<file path="src/rtl/if_stage.sv">
// ---------------------------------------------------------------------------
// if_stage -- instruction fetch stage
//
// Purpose
//   Keeps the program counter, issues one instruction-memory read at a time,
//   captures the returned word into the instruction register (IR) and presents
//   the decoded IR fields to the downstream decode/ALU-control stage until
//   that stage accepts them.
//
//   A three-state controller sequences the work:
//     IDLE  : no request outstanding, nothing presented (imem_req=0).
//     FETCH : read request outstanding at imem_addr=PC (imem_req=1).
//     HOLD  : instruction presented (instr_valid=1), no request outstanding.
//
// Handshakes
//   Memory side : imem_req is a registered level. While it is high, imem_addr
//                 is held stable and the word on imem_rdata is taken in the
//                 cycle imem_ack=1. imem_ack is ignored whenever imem_req=0.
//   Decode side : instr_valid/instr_ready follow strict valid/ready rules.
//                 Once instr_valid rises, the fields and pc_out stay constant
//                 until a cycle with instr_valid=1 and instr_ready=1 (a
//                 transfer). instr_valid never depends combinationally on
//                 instr_ready.
//
// Priority (highest first): reset, redirect_valid, normal sequencing.
//   A redirect discards a coincident memory ack (the IR keeps its old value)
//   and drops any held instruction; a redirect in the same cycle as a
//   transfer still counts as that transfer because the consumer has taken it.
//   halt never aborts an outstanding read or drops a held instruction; it
//   only stops the controller from starting the next read.
//
// Ports
//   clk             in   1  clock, all state changes on its rising edge
//   reset           in   1  synchronous active-high reset
//   halt            in   1  level request to stop issuing new fetches
//   redirect_valid  in   1  one-cycle pulse loading redirect_pc
//   redirect_pc     in  32  redirect target, bits [1:0] forced to zero
//   imem_req        out  1  memory read request (registered)
//   imem_addr       out 32  memory read address (current PC)
//   imem_rdata      in  32  instruction word, valid with imem_ack
//   imem_ack        in   1  read completes this cycle
//   instr_valid     out  1  presented fields are valid
//   instr_ready     in   1  consumer accepts the presented instruction
//   opcode          out  6  IR[31:26]
//   rs              out  5  IR[25:21]
//   rt              out  5  IR[20:16]
//   rd              out  5  IR[15:11]
//   shamt           out  5  IR[10:6]
//   function_code   out  6  IR[5:0]
//   r_type          out  1  opcode == 6'b000000
//   pc_out          out 32  PC of the presented instruction
//   dbg_state_o     out  2  controller state (0=IDLE, 1=FETCH, 2=HOLD)
// ---------------------------------------------------------------------------
module if_stage #(
  parameter logic [31:0] RESET_PC = 32'h0000_0000
) (
  input  logic        clk,
  input  logic        reset,
  input  logic        halt,
  input  logic        redirect_valid,
  input  logic [31:0] redirect_pc,
  output logic        imem_req,
  output logic [31:0] imem_addr,
  input  logic [31:0] imem_rdata,
  input  logic        imem_ack,
  output logic        instr_valid,
  input  logic        instr_ready,
  output logic [5:0]  opcode,
  output logic [4:0]  rs,
  output logic [4:0]  rt,
  output logic [4:0]  rd,
  output logic [4:0]  shamt,
  output logic [5:0]  function_code,
  output logic        r_type,
  output logic [31:0] pc_out,
  output logic [1:0]  dbg_state_o
);

  typedef enum logic [1:0] {
    IDLE  = 2'd0,
    FETCH = 2'd1,
    HOLD  = 2'd2
  } state_e;

  state_e      state_q;
  logic [31:0] pc_q;
  logic [31:0] pc_d;
  logic [31:0] ir_q;
  logic [31:0] pc_out_q;
  logic        imem_req_q;
  logic        instr_valid_q;
  logic        r_type_q;
  logic [31:0] redirect_target;

  // The two low bits of the redirect target are dropped by design.
  logic        unused_redirect_lsb;
  assign unused_redirect_lsb = ^redirect_pc[1:0];

  // PC stays word aligned; the increment wraps naturally modulo 2^32.
  assign redirect_target = {redirect_pc[31:2], 2'b00};
  assign pc_d            = pc_q + 32'd4;

  always_ff @(posedge clk) begin
    if (reset) begin
      state_q       <= IDLE;
      pc_q          <= {RESET_PC[31:2], 2'b00};
      ir_q          <= 32'h0000_0000;
      pc_out_q      <= 32'h0000_0000;
      imem_req_q    <= 1'b0;
      instr_valid_q <= 1'b0;
      r_type_q      <= 1'b0;
    end else if (redirect_valid) begin
      // Redirect wins over ack and over a held instruction. The IR and
      // pc_out keep their previous contents; only the valid flag drops.
      state_q       <= IDLE;
      pc_q          <= redirect_target;
      imem_req_q    <= 1'b0;
      instr_valid_q <= 1'b0;
    end else begin
      case (state_q)
        IDLE: begin
          if (!halt) begin
            state_q    <= FETCH;
            imem_req_q <= 1'b1;
          end
        end

        FETCH: begin
          // imem_req_q is high throughout FETCH, so an ack here is always
          // one that belongs to the outstanding read.
          if (imem_ack) begin
            ir_q          <= imem_rdata;
            r_type_q      <= (imem_rdata[31:26] == 6'b000000);
            pc_out_q      <= pc_q;
            pc_q          <= pc_d;
            state_q       <= HOLD;
            imem_req_q    <= 1'b0;
            instr_valid_q <= 1'b1;
          end
        end

        HOLD: begin
          // instr_valid_q is high throughout HOLD, so ready alone marks a
          // transfer. halt decides whether the next read starts at once.
          if (instr_ready) begin
            instr_valid_q <= 1'b0;
            if (halt) begin
              state_q    <= IDLE;
              imem_req_q <= 1'b0;
            end else begin
              state_q    <= FETCH;
              imem_req_q <= 1'b1;
            end
          end
        end

        default: begin
          state_q       <= IDLE;
          imem_req_q    <= 1'b0;
          instr_valid_q <= 1'b0;
        end
      endcase
    end
  end

  assign imem_req      = imem_req_q;
  assign imem_addr     = pc_q;
  assign instr_valid   = instr_valid_q;
  assign opcode        = ir_q[31:26];
  assign rs            = ir_q[25:21];
  assign rt            = ir_q[20:16];
  assign rd            = ir_q[15:11];
  assign shamt         = ir_q[10:6];
  assign function_code = ir_q[5:0];
  assign r_type        = r_type_q;
  assign pc_out        = pc_out_q;
  assign dbg_state_o   = state_q;

endmodule
</file>
<file path="config.mk">
export PLATFORM = asap7
export DESIGN_NAME = if_stage
export DESIGN_NICKNAME = d
export VERILOG_FILES = /design/src/rtl/if_stage.sv
export SDC_FILE = /design/constraint.sdc
export NUM_CORES = 1
export LEC_CHECK = 0
export BUFFER_PORTS_ARGS = -buffer_cell BUFx2_ASAP7_75t_R
export CAP_MARGIN = 20
export CORE_MARGIN = 0.75
export CORE_UTILIZATION = 35
export CORNER = BC
export DETAILED_ROUTE_END_ITERATION = 10
export PLACE_DENSITY_LB_ADDON = 0.1
export SLEW_MARGIN = 20
export SYNTH_ARGS = -nofsm -noshare
export SYNTH_HDL_FRONTEND = slang
export SYNTH_SLANG_ARGS = --single-unit
</file>
<file path="constraint.sdc">
# times in ps, capacitances in fF
create_clock -name clk -period 534 [get_ports clk]
set_input_delay 53.4 -clock clk [delete_from_list [all_inputs] [get_ports clk]]
set_output_delay 53.4 -clock clk [all_outputs]
set_load 0.5 [all_outputs]
</file>
# --- Word level (Yosys, flattened, before mapping) ---
# Index checks and enable logic that the tools add are counted.
totals:
  input_bits: 70
  elab_cells: 42
  ff_bits: 101
op_classes:
  n_eq_ne: 5
  addsub: 1
  bitwise: 2
  reduce_logical: 10
  n_mux: 16
ops:
  columns: ["operator", "n"]
  rows:
  - ["$mux W32", 3]
  - ["$add A32 B3 Y32 const B", 1]
  - ["$reduce_and A3 Y1", 3]
  - ["$mux W1", 7]
  - ["$logic_not A6 Y1", 1]
  - ["$mux W2", 3]
  - ["$ne A2 B2 Y1 const B", 3]
  - ["$pmux W1 S3", 2]
  - ["$pmux W2 S3", 1]
  - ["$reduce_and A2 Y1", 2]
  - ["$reduce_bool A2 Y1", 2]
  - ["$eq A2 B1 Y1 const B", 1]
  - ["$eq A2 B2 Y1 const B", 1]
  - ["$logic_not A2 Y1", 1]
  - ["$not A1 Y1", 2]
  - ["$reduce_or A2 Y1", 1]

# --- Depth between registers and ports, before layout ---
# Gate-level depths: netlist of the first run.
depth:
  word_depth: 4
  ltp_mapped: 7
  depth_no_buf: 5

# --- Worst setup path before layout of the first run ---
# Ideal clock, no wire load.
synth_path:
  path_type: "register to register"
  from: "register pc_q[2] (netlist: imem_addr[2])"
  to: "register pc_q[25] (netlist: imem_addr[25])"
  setup_slack_ps: 312.3
  setup_ps: 10.1
  stages_incl_launch_ff: 8
  arrival_time_ps: 211.6
  cell_sequence: "DFFHQNx1 > OR5x1 > BUFx6f > OR4x1 > BUFx6f > OR5x1 > XNOR2x1 > OA211x2"
synth_via:
  elab_chain_cells: 4
synth_lines:
  columns: ["item", "line_no", "text"]
  rows:
  - ["start, declared", "86", "logic [31:0] pc_q;"]
  - ["start signal, assigned", "106", "pc_q <= {RESET_PC[31:2], 2'b00};"]
  - ["start signal, assigned", "116", "pc_q <= redirect_target;"]
  - ["start signal, assigned", "135", "pc_q <= pc_d;"]
  - ["$add A32 B3 Y32", "101", "assign pc_d = pc_q + 32'd4;"]
  - ["$mux W32", "131", "if (imem_ack) begin"]
  - ["$mux W32", "120", "case (state_q)"]
  - ["$mux W32", "112", "end else if (redirect_valid) begin"]
# No other way between the ends. The select of a mux whose other input is x is not followed.
# A chain may end at the register's enable or synchronous reset.

# --- Worst setup path in the final report of the first run ---
layout_path:
  from: "register state_q[1] (netlist: dbg_state_o[1])"
  to: "register r_type_q (netlist: r_type)"
layout_via:
  elab_chain_cells: 2
layout_lines:
  columns: ["item", "line_no", "text"]
  rows:
  - ["start, declared", "85", "state_e state_q;"]
  - ["start signal, assigned", "105", "state_q <= IDLE;"]
  - ["start signal, assigned", "115", "state_q <= IDLE;"]
  - ["start signal, assigned", "123", "state_q <= FETCH;"]
  - ["$eq A2 B1 Y1", "120", null]
  - ["$reduce_and A3 Y1 (no line)", null, null]
  - ["end signal, assigned", "133", "r_type_q <= (imem_rdata[31:26] == 6'b000000);"]
  - ["end, declared", "92", "logic r_type_q;"]
# No other way between the ends.

==> impl_metrics.yaml, run 1 <==
status:
  run_status: "completed"
placed_design:
  gp_congestion: 0.537
  portBuffers: 164
  dp_hpwl_um: 1090
clocking:
  cts_max_level: 3
  path_clk_slew_ps: 21
  cts_tree: "built"
  numCtsBuffers: 9
  clk_path_buf_depth: 2
  cts_root_buf: "BUFx4"
  cts_setup_buffers: 0
  clock_latency_ps: 50
  post_cts_resized: 0
  clkSinkCount: 96
  cts.hold.buffers_added: 0
global_route:
  track_usage_pct: 8.01
  gr-total-overflow: 0
  grt_pass1_wl_um: 2470
  grt_pass1_vias: 4873
  grt_max_degree: 93
timing:
  rsz0062_at_grt: "no"
  max_freq_mhz: 3150
  slew_headroom_pct: 30.8
  finClkSkew_ps: 3.31
  final_hold_viol_count: 0
  fin_setup_tns_ps: 0
  min_period_over_period_pct: 59.4
  drv_slew: 0
  final-setup-viol-count: 0
  tightest_slew_ps: 221
  final_period_minus_worst_setup_slack_ps: 317
critical_path:
  start_kind: "flip-flop"
  cp_max_fo: 34
  arrival_ps: 358
  ff2ff_setup_slack_ps: 217
  worstPathCellList: "NAND2x1 > OR2x2 > NOR2x1 > BUFx3 > OA21x2 > NOR2x1"
  critPathCaptureType: "flip-flop"
  critPathKind: "reg2reg"
  cp_top_family: "simple AND/OR/NAND/NOR gates"
  slowest_delay_ps: 77
  startpoint: "dbg_state_o[1]"
  timing.critical_path.buf_inv: 1
  required_ps: 575
  cpMostUsedCell: "NOR2x1"
  rr_startpoint: "dbg_state_o[1]"
  cp_slowest_cell: "NOR2x1"
yosys:
  synth_seq_area_share_pct: 41.2
  synth_top_area_share_pct: 41.2
  ys_async_sr_fraction_pct: 0
  synth_cell_types: 32
  yosys-top-cells-count: "INVx1 (100), DFFHQNx1 (96), OA211x2 (70)"
  synth-seq-cells: 96
  ys_warn_count: 1
  yosys-top-cells-area: "DFFHQNx1 (41%), OA211x2 (12%), OR2x2 (8.0%), INVx1 (6.4%), BUFx2 (4.6%)"
  yosysTopAreaCell: "DFFHQNx1"
  yosysMostFrequentCell: "INVx1"
  synthCells: 551
  ys.flop_type: "DFFHQNx1"
  netlist_area_sq_um: 67.9
  syn_avg_cell_area_sq_um: 0.123
detailed_routing:
  drt_wl_total_um: 1590
  post-route-drc-count: 0
  ant_nets: 0
  drt_iter0_drc: 90
  vias: 5222
  avgViaCountPerCell: 6.61
  post_drt_wl_per_cell_um: 2.01
  firstDrtPassIters: 4
final_layout:
  drive_gt1_share_pct: 52.9
  final_util_pct: 42.7
  area_growth_pct: 20.3
  nets: 754
  antenna_cells: 0
power:
  leakage_nw: 55.0
  irDropWorstVdd_mv: 1.56
  power_density_nw_per_um2: 6820
floorplan:
  die_y_um: 15.4
  fp.dieW_um: 15.4
  num_rows: 51
  coreArea_sq_um: 191
  fp.dieArea_sq_um: 238
  initial_core_util_pct: 35.5
  ios: 171
flow_run:
  maxCapViolCount: 0
worst_hold_path:
  min_from: "instr_ready"
  hold_path.class: "in2reg"
cells by family after synthesis:
group / Yosys count / share of synthesized area, %
XOR/XNOR: 16 / 3.85
AO/OA/AOI/OAI: 111 / 18.5
other: 1 / 0.0644
flip-flops: 96 / 41.2
AND/OR/NAND/NOR: 181 / 24.7
buffers and inverters: 146 / 11.6
registers in the layout, indices dropped and copies added (netlist names):
| register | cells |
|---|---|
| dbg_state_o | 2 |
| imem_addr | 30 |
| instr_valid | 1 |
| ir_q | 32 |
| pc_out | 30 |
| r_type | 1 |
where the power goes:
part,internal [mW],switching (mW)
Sequential,0.281,0.00925
Combinational,0.0406,0.0304
Clock,0.0978,0.0971
metrics by stage:
| step | total power [mW] | worst slack (ps) | cell area, sq um | cells | hold WS (ps) |
|---|---|---|---|---|---|
| final | 0.557 | 217 | 81.7 | 790 | 22.2 |
| after global routing | 0.573 | 204 | 81.7 | 790 | 18.1 |
| after CTS | 0.561 | 216 | 81.7 | 790 | 20.0 |
| after detailed placement | 0.373 | 196 | 79.5 | 775 | 49.2 |
| after global placement | 0.373 | 199 | 79.5 | 775 | 48.4 |
| after floorplan | 0.347 | 312 | 68.0 | 554 | 47.1 |
worst register-to-register path, stage delays in order, from the launching register on:
cell      delay (ps)
DFFHQNx1          47
NAND2x1           32
OR2x2             53
NOR2x1            77
BUFx3             50
OA21x2            42
NOR2x1             7
cell usage in the layout (no fill, tap or decap), drive strengths merged:
master and n:
AND2 17, AND3 11, AND4 2, AND5 1, AO21 11, AO22 2, AO221 1, AO32 4
AOI21 3, AOI211 1, BUF 178, DFFHQN 96, INV 102, NAND2 13, NOR2 13, NOR3 3
OA21 13, OA211 70, OAI21 6, OR2 63, OR3 29, OR4 24, OR5 5, TIELO 4
XNOR2 16
metal layers:
metal  share of wire (%)  vias to the layer above  global-route usage [%]  wire length [um]
M5                   4.3                        0                    3.09                69
M2                    45                     2746                    19.6               711
M1                     -                     2072                       -                 -
M4                   8.2                       86                    2.59               130
M6                     0                        0                       0                 0
M7                     0                        -                       0                 0
M3                    43                      318                    14.1               679
final cells by class:
cell class,count,area (sq um)
timing repair buffer,165,12.0
fill,1031,109
tap,102,2.97
multi-input combinational,308,32.0
clock buffer,13,1.94
tie,4,0.175
clock inverter,2,0.190
sequential,96,28.0
inverter,100,4.39
final timing paths:
| path | to | cells after the start |
|---|---|---|
| setup / recovery | r_type | 6 |
| hold / removal | dbg_state_o[1] | 3 |
| setup reg to reg | r_type | 6 |
| hold reg to reg | instr_valid | 2 |
Note: power is estimated with default switching activity, not from simulation.
==> inputs of run 2 (changes only) <==
Settings changed: ABC_AREA set to 1.
Clock period 534 ps to 315 ps, I/O delays scaled along.
==> impl_metrics.yaml, run 2 <==
final_layout:
  area_growth_pct: 24.4
  finalNonFillerCells: 929
  drive_gt1_share_pct: 50.7
  antenna_cells: 0
  top_register: "ir_q"
  final_cell_mix: "BUFx2 (201), OA21x2 (138), INVx1 (103), DFFHQNx1 (96), NAND2x1 (64)"
  largest_register_ffs: 32
  final_common_cell: "BUFx2"
  nets: 886
  fillers: 1170
placed_design:
  placedCellCount: 876
  gp_congestion: 0.556
  portBuffers: 164
  dp_hpwl_um: 1340
critical_path:
  critPathKind: "reg2reg"
  r2r_end: "pc_out[15]"
  arrival_ps: 296
  critPathCaptureType: "flip-flop"
  start_kind: "flip-flop"
  slowest_delay_ps: 54
  cp_max_fo: 76
  cpMostUsedCell: "NOR2x2"
  rr_startpoint: "dbg_state_o[1]"
  cp_slowest_cell: "BUFx3"
  ff2ff_setup_slack_ps: 60
  worstPathCellList: "INVx3 > NOR2x2 > NAND2x2 > NOR2x2 > BUFx3 > AND2x2 > INVx1 > OA211x2"
  worst_r2r_path_depth: 8
  required_ps: 356
timing:
  final_period_minus_worst_setup_slack_ps: 255
  max_freq_mhz: 3920
  finClkSkew_ps: 4.80
  rsz0062_at_grt: "no"
  drv_slew: 0
  fin_setup_tns_ps: 0
  final_hold_viol_count: 0
  min_period_over_period_pct: 80.9
  final-setup-viol-count: 0
  slew_headroom_pct: 48.7
  hold_slack_ps: 4.20
  tightest_slew_ps: 164
power:
  seqPwrFrac_pct: 46.5
  p_clk_share_pct: 38.8
  power_density_nw_per_um2: 11200
  power_frac_comb_pct: 14.7
  irDropWorstVdd_mv: 3.66
  p_int_mw: 0.783
  swShare_pct: 25.9
  p_switching_mw: 0.274
  leakage_nw: 60.4
  power_mw: 1.06
detailed_routing:
  firstDrtPassIters: 3
  ant_nets: 0
  post_drt_wl_per_cell_um: 2.00
  vias: 5845
  post-route-drc-count: 0
  avgViaCountPerCell: 6.29
  drt_iter0_drc: 80
  drt_wl_total_um: 1850
yosys:
  netlist_area_sq_um: 76.0
  syn_avg_cell_area_sq_um: 0.120
  synth_cell_types: 34
  ys.flop_type: "DFFHQNx1"
  yosysMostFrequentCell: "OA21x2"
  yosys-top-cells-count: "OA21x2 (138), INVx1 (104), DFFHQNx1 (96)"
  synth-seq-cells: 96
  synthCells: 631
  ys_warn_count: 1
  yosys-top-cells-area: "DFFHQNx1 (37%), OA21x2 (19%), NAND2x1 (7.4%), INVx1 (6.0%), NOR2x1 (5.1%)"
  synth_top_area_share_pct: 36.8
  synth_seq_area_share_pct: 36.8
  ys_async_sr_fraction_pct: 0
  yosysTopAreaCell: "DFFHQNx1"
floorplan:
  coreArea_sq_um: 214
  initial_core_util_pct: 35.5
  num_rows: 54
  ios: 171
  fp.dieArea_sq_um: 264
  die_y_um: 16.2
  fp.dieW_um: 16.2
clocking:
  path_clk_slew_ps: 26
  cts_max_level: 3
  clock_latency_ps: 52
  cts_tree: "built"
  numCtsBuffers: 9
  cts_root_buf: "BUFx4"
  clkSinkCount: 96
  clk_path_buf_depth: 2
worst_hold_path:
  hold_path.class: "in2reg"
  min_from: "imem_rdata[5]"
  min_to: "ir_q[5]"
  min_path_cells: 3
global_route:
  grt_pass1_wl_um: 2870
  grt_max_degree: 77
  grt_pass1_vias: 5808
  track_usage_pct: 8.56
  gr-total-overflow: 0
status:
  run_status: "completed"
flow_run:
  maxCapViolCount: 0
## run 2: cell types whose count changed after synthesis, moves of 23 or more
cell	delta
AOI21x1	+26
NOR2x1	+31
OR3x1	-23
OA211x2	-62
OA21x2	+125
NAND2x1	+51
OR2x2	-61
## run 2: power by group through the flow
| stage | registers [mW] | logic [mW] | clock network [mW] |
|---|---|---|---|
| detailed placement | 0.511 | 0.146 | 0 |
| global route | 0.493 | 0.164 | 0.429 |
| global placement | 0.510 | 0.145 | 0 |
| finish | 0.492 | 0.155 | 0.410 |
| CTS | 0.492 | 0.157 | 0.415 |
| floorplan | 0.509 | 0.102 | 0 |
## run 2: kinds of logic after synthesis
| family | share of synthesized area, % |
|---|---|
| buf+inv | 11.5 |
| flops | 36.8 |
| simple gates | 19.9 |
| xor+xnor | 0.633 |
| compound gates | 31.0 |
| other cells | 0.0575 |
## run 2: worst max-delay path: cells and delay by family (launching register included)
family	cells	cell delay, ps
DFF	1	49
and+or+nand+nor	4	83
buffers and inverters	3	73
AOI/OAI and AO/OA	1	19
## run 2: metrics by stage
stage          area [sq um]  utilization [%]  setup slack (ps)
6_report               94.5             44.1              60.2
3_3_place_gp           88.6             41.4              67.5
5_1_grt                94.5             44.1              52.4
2_1_floorplan          76.1                -               134
3_5_place_dp           88.6             41.4              65.7
4_1_cts                94.5             44.1              64.7
## run 2: worst max-delay path by stage
stage                         from             to  slack [ps]  depth (start not counted)
floorplan             imem_addr[3]  imem_addr[31]         134                          8
global placement    dbg_state_o[0]     pc_out[17]          68                          7
detailed placement  dbg_state_o[1]     pc_out[24]          66                          8
CTS                 dbg_state_o[1]     pc_out[15]          65                          8
global route        dbg_state_o[1]     pc_out[15]          52                          8
finish              dbg_state_o[1]     pc_out[15]          60                          8
## run 2: repair_timing
| action | 4_1_cts | 5_1_grt |
|---|---|---|
| setup buffers | 0 | 0 |
| gates resized for setup | 0 | 0 |
| hold buffers | 37 | 0 |
| endpoints found under the hold margin | 38 | 0 |
## run 2: final cells by class
type                       instances  area [sq um]  area share [%]
clock buffer                      13          2.46            2.61
clock inverter                     3         0.773           0.817
inverter                         116          5.32            5.63
multi-input combinational        380          39.2            41.5
sequential                        96          28.0            29.6
tap                              108          3.15            3.33
tie                                4         0.175           0.185
timing repair buffer             209          15.5            16.4
## run 2: layer usage
| layer | track usage, % | routed length [um] | up-vias |
|---|---|---|---|
| M7 | 0 | 0 | - |
| M6 | 0 | 0 | 0 |
| M5 | 2.84 | 73 | 2 |
| M4 | 2.22 | 132 | 90 |
| M3 | 16.8 | 857 | 277 |
| M2 | 19.9 | 791 | 3099 |
| M1 | - | - | 2377 |
==> inputs of run 3 (changes only) <==
Clock period 315 ps to 211 ps, I/O delays scaled along.
==> impl_metrics.yaml, run 3 (synthesized netlist as in run 2, its figures left out) <==
status:
  run_status: "completed"
clocking:
  clk_path_buf_depth: 2
  cts_max_level: 3
  numCtsBuffers: 9
  path_clk_slew_ps: 24
  clock_latency_ps: 52
  clkSinkCount: 96
  cts_tree: "built"
  cts_root_buf: "BUFx4"
detailed_routing:
  post-route-drc-count: 0
  wl_m3_um: 882
  avgViaCountPerCell: 6.15
  post_drt_wl_per_cell_um: 1.89
  drt_iter0_drc: 68
  firstDrtPassIters: 2
  vias: 6172
  dr_wl_m4_um: 134
  ant_nets: 0
  drt_wl_total_um: 1900
  wl_m2_um: 817
final_layout:
  top_register: "ir_q"
  antenna_cells: 0
  final_cell_mix: "BUFx2 (264), OA21x2 (138), INVx1 (103), DFFHQNx1 (95), NAND2x1 (64)"
  fillers: 1144
  seqCellArea_sq_um: 28.0
  final_common_cell: "BUFx2"
  drive_gt1_share_pct: 54.9
  largest_register_ffs: 32
  area_growth_pct: 31.1
  finalNonFillerCells: 1004
  nets: 961
  multi_input_area_sq_um: 39.2
global_route:
  track_usage_pct: 8.88
  grt_pass1_vias: 6069
  grt_pass1_wl_um: 2990
  grt_max_degree: 52
  gr-total-overflow: 0
timing:
  max_freq_mhz: 4960
  fin_setup_tns_ps: 0
  min_period_over_period_pct: 95.5
  drv_slew: 0
  slew_headroom_pct: 76.2
  final_period_minus_worst_setup_slack_ps: 201
  final_hold_viol_count: 0
  layout_setup_ws_ps: 9.52
  final-setup-viol-count: 0
  rsz0062_at_grt: "no"
  tightest_slew_ps: 76.1
  finClkSkew_ps: 5.07
  hold_slack_ps: 3.58
power:
  power_mw: 1.54
  leakage_nw: 64.6
  power_density_nw_per_um2: 15400
  irDropWorstVdd_mv: 5.25
critical_path:
  cp_max_fo: 51
  startpoint: "dbg_state_o[1]"
  required_ps: 254
  rr_startpoint: "dbg_state_o[1]"
  arrival_ps: 244
  slowest_delay_ps: 46
  cpMostUsedCell: "NOR2x2"
  cp_top_family: "simple AND/OR/NAND/NOR gates"
  start_kind: "flip-flop"
  timing.critical_path.buf_inv: 3
  critPathCaptureType: "flip-flop"
  worstPathCellList: "INVx3 > NOR2x2 > NAND2x2 > NOR2x2 > BUFx10 > AND2x2 > INVx1 > OA211x2"
  worst_r2r_path_depth: 8
  critPathCapture: "pc_out[24]"
  cp.depth: 8
  r2r_end: "pc_out[24]"
  cp_slowest_cell: "DFFHQNx1"
  critPathKind: "reg2reg"
  ff2ff_setup_slack_ps: 10
worst_hold_path:
  min_path_cells: 4
  hold_path.class: "in2reg"
placed_design:
  gp_congestion: 0.578
  portBuffers: 164
  pre_cts_ws_ps: 3.54
  dp_hpwl_um: 1410
  placedCellCount: 887
floorplan:
  fp.dieW_um: 16.2
  coreArea_sq_um: 214
  ios: 171
  num_rows: 54
  fp.dieArea_sq_um: 264
  die_y_um: 16.2
  initial_core_util_pct: 35.5
flow_run:
  maxCapViolCount: 0
-- run 3: cell types whose count changed in the layout (fill, tap and decap cells not counted), sizes merged --
cell and change:
BUF +73, INV +4, CKINVDC -2
-- run 3: tightest hold or removal path, delay by kind of cell --
| kind | cells | cell delay, ps |
|---|---|---|
| compound gates | 1 | 17 |
| buf+inv | 2 | 16 |
| simple gates | 1 | 14 |
-- run 3: worst min path at each step --
stage / start / end
after detailed placement: reset / imem_addr[10]
after global routing: redirect_pc[24] / imem_addr[24]
after CTS: redirect_pc[4] / imem_addr[4]
final: instr_ready / dbg_state_o[1]
after floorplan: redirect_pc[26] / imem_addr[26]
after global placement: reset / imem_addr[8]
-- run 3: per-layer routing --
metal  track usage [%]  vias to the layer above  share of wire (%)
M2                21.0                     3266                 43
M1                   -                     2527                  -
M4                2.28                       84                7.1
M6                   0                        0                  0
M5                2.62                        0                3.2
M7                   0                        -                  0
M3                17.3                      295                 47
-- run 3: timing repair --
| item | CTS | global route |
|---|---|---|
| endpoints found under the setup margin | 0 | 7 |
| gates resized for setup | 0 | 2 |
| hold buffers | 99 | 1 |
| setup buffers | 0 | 1 |
| hold endpoints to repair | 63 | 1 |
-- run 3: power by group --
part | switching [mW] | total [mW] | internal, mW
Combinational | 0.121 | 0.262 | 0.141
Clock | 0.287 | 0.540 | 0.253
Sequential | 0.0209 | 0.734 | 0.713
Total | 0.429 | 1.54 | 1.11
-- run 3: cell type report --
| class | count | area share, % |
|---|---|---|
| inverter | 116 | 5.34 |
| sequential | 96 | 28.1 |
| clock inverter | 5 | 0.600 |
| multi-input combinational | 380 | 39.3 |
| tie | 4 | 0.176 |
| timing repair buffer | 284 | 21.5 |
| clock buffer | 11 | 1.80 |
| tap | 108 | 3.16 |
-- run 3: through the flow --
stage	util, %	area [sq um]
6_report	46.5	99.6
5_1_grt	46.5	99.6
3_3_place_gp	41.9	89.8
2_1_floorplan	-	76.1
4_1_cts	46.4	99.4
3_5_place_dp	41.9	89.8
